File: src/rtl/decode_issue_stage.sv
// Decode/issue stage: register file with write-through bypass, immediate extender,
// RAW-hazard scoreboard with selectable forwarding mode, and the decode->execute register.
module decode_issue_stage #(
    parameter int DATA_W    = 32,
    parameter int NREGS     = 32,
    parameter int DEPTH     = 3,
    parameter int FORWARD   = 1,
    parameter int PAYLOAD_W = 16,
    parameter int STALL_W   = 16,
    localparam int REG_W    = $clog2(NREGS)
) (
    input  logic                 CLK,
    input  logic                 nRST,
    input  logic                 in_valid,
    output logic                 in_ready,
    input  logic [REG_W-1:0]     in_rs,
    input  logic [REG_W-1:0]     in_rt,
    input  logic                 in_use_rs,
    input  logic                 in_use_rt,
    input  logic [REG_W-1:0]     in_wsel,
    input  logic                 in_regwen,
    input  logic                 in_is_load,
    input  logic [15:0]          in_imm,
    input  logic [1:0]           in_imm_mode,
    input  logic [PAYLOAD_W-1:0] in_payload,
    input  logic                 out_ready,
    input  logic                 flush,
    input  logic                 wb_wen,
    input  logic [REG_W-1:0]     wb_wsel,
    input  logic [DATA_W-1:0]    wb_wdat,
    output logic                 out_valid,
    output logic [DATA_W-1:0]    out_rdat1,
    output logic [DATA_W-1:0]    out_rdat2,
    output logic [DATA_W-1:0]    out_imm,
    output logic [REG_W-1:0]     out_wsel,
    output logic                 out_regwen,
    output logic                 out_is_load,
    output logic [PAYLOAD_W-1:0] out_payload,
    output logic [STALL_W-1:0]   stall_cnt
);

    logic [DATA_W-1:0]    rf_q [NREGS];
    logic [DEPTH-1:0]     sb_valid_q;
    logic [DEPTH-1:0]     sb_regwen_q;
    logic [DEPTH-1:0]     sb_load_q;
    logic [REG_W-1:0]     sb_wsel_q [DEPTH];
    logic [DATA_W-1:0]    rdat1_q, rdat2_q, imm_q;
    logic [PAYLOAD_W-1:0] payload_q;
    logic [STALL_W-1:0]   stall_q;

    logic [DATA_W-1:0]    rdat1_d, rdat2_d, imm_d;
    logic [DEPTH-1:0]     match_s;
    logic                 hazard_s;
    logic                 issue_s;

    // Register file write port; r0 is never written.
    always_ff @(posedge CLK or negedge nRST) begin
        if (!nRST) begin
            for (int i = 0; i < NREGS; i++) begin
                rf_q[i] <= '0;
            end
        end else if (wb_wen && (wb_wsel != '0)) begin
            rf_q[wb_wsel] <= wb_wdat;
        end
    end

    // Operand read with same-cycle writeback bypass.
    always_comb begin
        rdat1_d = (in_rs == '0) ? '0 :
                  (wb_wen && (wb_wsel == in_rs)) ? wb_wdat : rf_q[in_rs];
        rdat2_d = (in_rt == '0) ? '0 :
                  (wb_wen && (wb_wsel == in_rt)) ? wb_wdat : rf_q[in_rt];
    end

    // Immediate extension; the reserved mode behaves as zero-extend.
    always_comb begin
        case (in_imm_mode)
            2'd0:    imm_d = {{(DATA_W-16){1'b0}}, in_imm};
            2'd1:    imm_d = {{(DATA_W-16){in_imm[15]}}, in_imm};
            2'd2:    imm_d = {{(DATA_W-16){1'b0}}, in_imm} << 5'd16;
            default: imm_d = {{(DATA_W-16){1'b0}}, in_imm};
        endcase
    end

    // With forwarding only a load sitting in entry 0 can block; without it any pending write does.
    always_comb begin
        match_s  = '0;
        hazard_s = 1'b0;
        for (int k = 0; k < DEPTH; k++) begin
            match_s[k] = sb_valid_q[k] & sb_regwen_q[k] & (sb_wsel_q[k] != '0) &
                         ((in_use_rs & (in_rs == sb_wsel_q[k])) |
                          (in_use_rt & (in_rt == sb_wsel_q[k])));
            hazard_s   = hazard_s | (match_s[k] & ((FORWARD == 0) | ((k == 0) & sb_load_q[k])));
        end
    end

    assign in_ready = out_ready & ~hazard_s;
    assign issue_s  = in_valid & in_ready;

    // Output register doubles as scoreboard entry 0; flush overrides the load.
    always_ff @(posedge CLK or negedge nRST) begin
        if (!nRST) begin
            sb_valid_q  <= '0;
            sb_regwen_q <= '0;
            sb_load_q   <= '0;
            for (int k = 0; k < DEPTH; k++) begin
                sb_wsel_q[k] <= '0;
            end
            rdat1_q   <= '0;
            rdat2_q   <= '0;
            imm_q     <= '0;
            payload_q <= '0;
        end else begin
            if (out_ready) begin
                for (int k = 1; k < DEPTH; k++) begin
                    sb_valid_q[k]  <= sb_valid_q[k-1];
                    sb_regwen_q[k] <= sb_regwen_q[k-1];
                    sb_load_q[k]   <= sb_load_q[k-1];
                    sb_wsel_q[k]   <= sb_wsel_q[k-1];
                end
                sb_valid_q[0]  <= issue_s;
                sb_regwen_q[0] <= in_regwen;
                sb_load_q[0]   <= in_is_load;
                sb_wsel_q[0]   <= in_wsel;
                rdat1_q        <= rdat1_d;
                rdat2_q        <= rdat2_d;
                imm_q          <= imm_d;
                payload_q      <= in_payload;
            end
            if (flush) begin
                sb_valid_q[0] <= 1'b0;
            end
        end
    end

    // Saturating count of cycles lost to hazards.
    always_ff @(posedge CLK or negedge nRST) begin
        if (!nRST) begin
            stall_q <= '0;
        end else if (in_valid && out_ready && hazard_s && (stall_q != {STALL_W{1'b1}})) begin
            stall_q <= stall_q + STALL_W'(1'b1);
        end
    end

    assign out_valid   = sb_valid_q[0];
    assign out_regwen  = sb_regwen_q[0];
    assign out_is_load = sb_load_q[0];
    assign out_wsel    = sb_wsel_q[0];
    assign out_rdat1   = rdat1_q;
    assign out_rdat2   = rdat2_q;
    assign out_imm     = imm_q;
    assign out_payload = payload_q;
    assign stall_cnt   = stall_q;

endmodule

File: config.mk
export PLATFORM = ihp-sg13g2
export DESIGN_NAME = decode_issue_stage
export DESIGN_NICKNAME = d
export VERILOG_FILES = /design/src/rtl/decode_issue_stage.sv
export SDC_FILE = /design/constraint.sdc
export NUM_CORES = 2
export LEC_CHECK = 0
export BUFFER_PORTS_ARGS = -buffer_cell sg13g2_buf_2
export CORE_AREA = 25 25 501 504
export CTS_CLUSTER_DIAMETER = 100
export DETAILED_ROUTE_END_ITERATION = 12
export DIE_AREA = 0 0 526 529
export PLACE_DENSITY = 0.68
export SLEW_MARGIN = 10
export SYNTH_ARGS = -nofsm -noshare
export SYNTH_HDL_FRONTEND = slang
export SYNTH_SLANG_ARGS = --single-unit
File: constraint.sdc
create_clock -name CLK -period 2.8 [get_ports CLK]
set_clock_uncertainty 0.1 [all_clocks]
set_input_delay 0.56 -clock CLK [delete_from_list [all_inputs] [get_ports CLK]]
set_output_delay 0.56 -clock CLK [all_outputs]
set_load 0.03 [all_outputs]
==> results.md <==
- GPL Wtd Cong: 0.550
- Power density cells: ~400 nW/um2
- H-tree depth: 5
- Max Buffers Root-to-Sink: 4
- Tapcells: 0
- Die ar.: 278000 um2
- Cts repair resizes: 0
- Final Critical Period: 2.36 ns
- Post-Syn Nets: 4726
- Rows: 126
- CP Max Fanout: 8
- Die width: 526 um
- Net Sw Frac: 19.1%
- WL/cell: around 53 um
- Clock transition at the registers of the reported paths: approximately 0.020 ns
- CP arrival: 1.70 ns
- Setup Buffers After CTS: 0
- Register Area: 55300 um2
- Warnings, synthesis: 1
- Cts bufs inserted: between 150 and 200
- Worst-Skew Late Latency: 0.42 ns
- Max Fclk: approximately 420 MHz
- Num ports: 233
- Critical Path RT: 2.14 ns
- Routed Antenna Nets: 0
- Multi-input gate area: approximately 48000 um2
- Fin. max-slew vios: 0
- Vias: 43600
- Failing checks: max-fanout violations
- Antenna diodes: 0
- GR Util All Layers: 12.9%
- Final Setup Violations: 0
- Post-Synthesis Cells: 4630
- Dpl cells: 5261
- Worst IR Drop VDD: about 8.4 mV
- CTS sink count: about 1100
- Core Footprint: 226000 um2
- Switching Power: 9.35 mW
- # fillers: 11300
- Commonest non-fill, non-tap cells in the layout: 1216 x mux2_1, 1128 x dfrbpq_1, 721 x buf_1
- First-pass DRT Iterations: 5
- Class of the most critical setup path: in2out
- First-pass GRT wire length: a little over 400000 um
- Vias in the first global route: 44400
- Post-synthesis cell area: 111000 um2
- # nets final: ~5600
- Synth-to-Final Area Change: 11.3%
- Final Cycle Share: 84.1%
- Sequential area share after synthesis: 50.0%
- Max-cap violation count: 0
- RSZ-0062 raised after global routing: no
- Static leakage: 7440 nW
- Crit-path slowest cell: buf_2
- Detail Placement HPWL: 214000 um
- Placed inst area: between 100000 and 150000 um2
- Number of synthesized register bits: 1128
- Initial antenna violation count: 0
- Clk pwr share: 32.5%
- Metal2 WL: 130000 um
- CP Capture Type: primary output
- Hold WC Path Type: in2reg
- Die Y-Extent: 529 um
- CP cell instances: buf_2 -> buf_2 -> xor2_1 -> nor4_1 -> a22oi_1 -> nor2b_2 -> nor2_1 -> buf_2
- Root Buffer: buf_16
- Final Cell Area: between 100000 and 150000 um2
- Worst-Margin Slew: 0.719 ns
- Final hold vios: 0
- Total congestion overflow: 0
- CTS tree: done
- Routed wl Metal3: 142000 um
- Outcome: complete, but fails checks
- # hold bufs at CTS: 0
- Post-route setup TNS: 0 ns
- Fin cells: 5471
- Sequential Power Share: between 50 and 60%
- Largest stage delay, worst path: about 0.27 ns
- Crit start category: input pin
- Port Buffers: 232
- Layout cell share with drive strength beyond 1: 12.9%
- Metal4 wire len: ~14000 um
- Vias per cell: 7.97
- Largest net degree at the start of global routing: 17
- Final wirelength: 288000 um
- Initial Util: between 40% and 50%
- DR DRC count: 0
- Gate power share: 12.0%
- Commonest non-fill, non-tap cell in the layout: mux2_1
- DRT iter0 DRCs: 3370
- Power Internal: around 40 mW
- Slew HR: between 70% and 80%
- Post-synth cell types: 40
- Crit-path most repeated cell: buf_2
- Max-fanout violation count: 1
- Syn Area/Cell: around 24 um2
==> cells by family (layout without fill, tap and decap cells) <==
logic type,Yosys count,count (layout),share of synthesized area (%)
mux,1560,1560,31.8
buf+inv,595,1436,6.40
xor+xnor,34,34,0.446
flops,1128,1128,50.0
simple gates,704,704,5.61
compound gates,609,609,5.75
==> flip-flops by register name, summed over array words and instances, names as in the netlist <==
register     flops
rf_q           992
out_imm         32
out_rdat1       32
out_rdat2       32
out_payload     16
stall_cnt       16
out_wsel         5
sb_load_q        1
sb_regwen_q      1
sb_valid_q       1
==> routing by layer <==
metal   GRT usage (%)  up-vias  share of wire (%)
Metal5         0.0577        -               0.21
Metal4          0.731       39                5.0
Metal3           22.9     1656                 49
Metal2           28.3    21800                 45
Metal1              -    20100                  -
==> Yosys cell counts, drive strengths merged <==
master | n | share of area [%]
xnor2 | 14 | 0.18
nor2 | 128 | 0.87
mux2 | 1216 | 20
nand4 | 28 | 0.28
and4 | 1 | 0.013
nor2b | 32 | 0.27
a221oi | 113 | 1.5
o21ai | 323 | 2.7
a21o | 3 | 0.034
nand2b | 154 | 1.3
mux4 | 344 | 12
or2 | 14 | 0.11
or3 | 3 | 0.034
buf | 560 | 6.2
a21oi | 59 | 0.49
inv | 35 | 0.18
xor2 | 20 | 0.26
and3 | 1 | 0.011
a22oi | 111 | 1.1
or4 | 1 | 0.013
and2 | 13 | 0.11
nor4 | 26 | 0.32
nand2 | 148 | 0.97
nand3b | 5 | 0.057
nand3 | 119 | 0.98
nor3 | 31 | 0.31
dfrbpq | 1128 | 50
==> worst max-delay path: cells and delay by family <==
family / cells / cell delay, ns
xor+xnor: 1 / 0.12
buf+inv: 3 / 0.54
simple gates: 3 / 0.31
compound gates: 1 / 0.14
==> power groups by stage <==
stage / clock, mW / sequential, mW / combinational, mW
after CTS: 15.8 / 27.2 / 5.80
after global routing: 16.4 / 27.4 / 6.25
final: 15.9 / 27.2 / 5.87
after floorplan: 0 / 26.9 / 4.23
after detailed placement: 0 / 27.3 / 5.75
after global placement: 0 / 27.3 / 5.68
==> metrics by stage <==
step	setup WS (ns)	hold slack, ns	power (mW)	utilization [%]
2_1_floorplan	0.893	0.190	31.1	-
3_3_place_gp	0.190	0.178	32.9	50.2
3_5_place_dp	0.196	0.181	33.1	50.2
4_1_cts	0.447	0.0439	48.8	54.4
5_1_grt	0.309	0.0540	50.1	54.4
6_report	0.445	0.150	49.0	54.4
==> cell type report <==
type | count | share of cell area [%]
sequential | 1128 | 44.9
timing repair buffer | 1191 | 8.13
multi-input combinational | 2907 | 39.2
inverter | 35 | 0.164
clock inverter | 4 | 0.0192
clock buffer | 206 | 7.58
==> final timing paths <==
path,startpoint,end,slack [ns],depth (start not counted)
max in group asynchronous,nRST,rf_q[305],1.28,5
worst max-delay path,in_rt[3],in_ready,0.44,8
worst min register to register,out_imm[1],out_imm[1],0.19,2
min in group asynchronous,nRST,rf_q[339],0.42,1
worst min-delay path,flush,sb_valid_q[0],0.15,2
worst max register to register,stall_cnt[8],stall_cnt[5],1.25,7
Note: power is estimated with default switching activity, not from simulation.
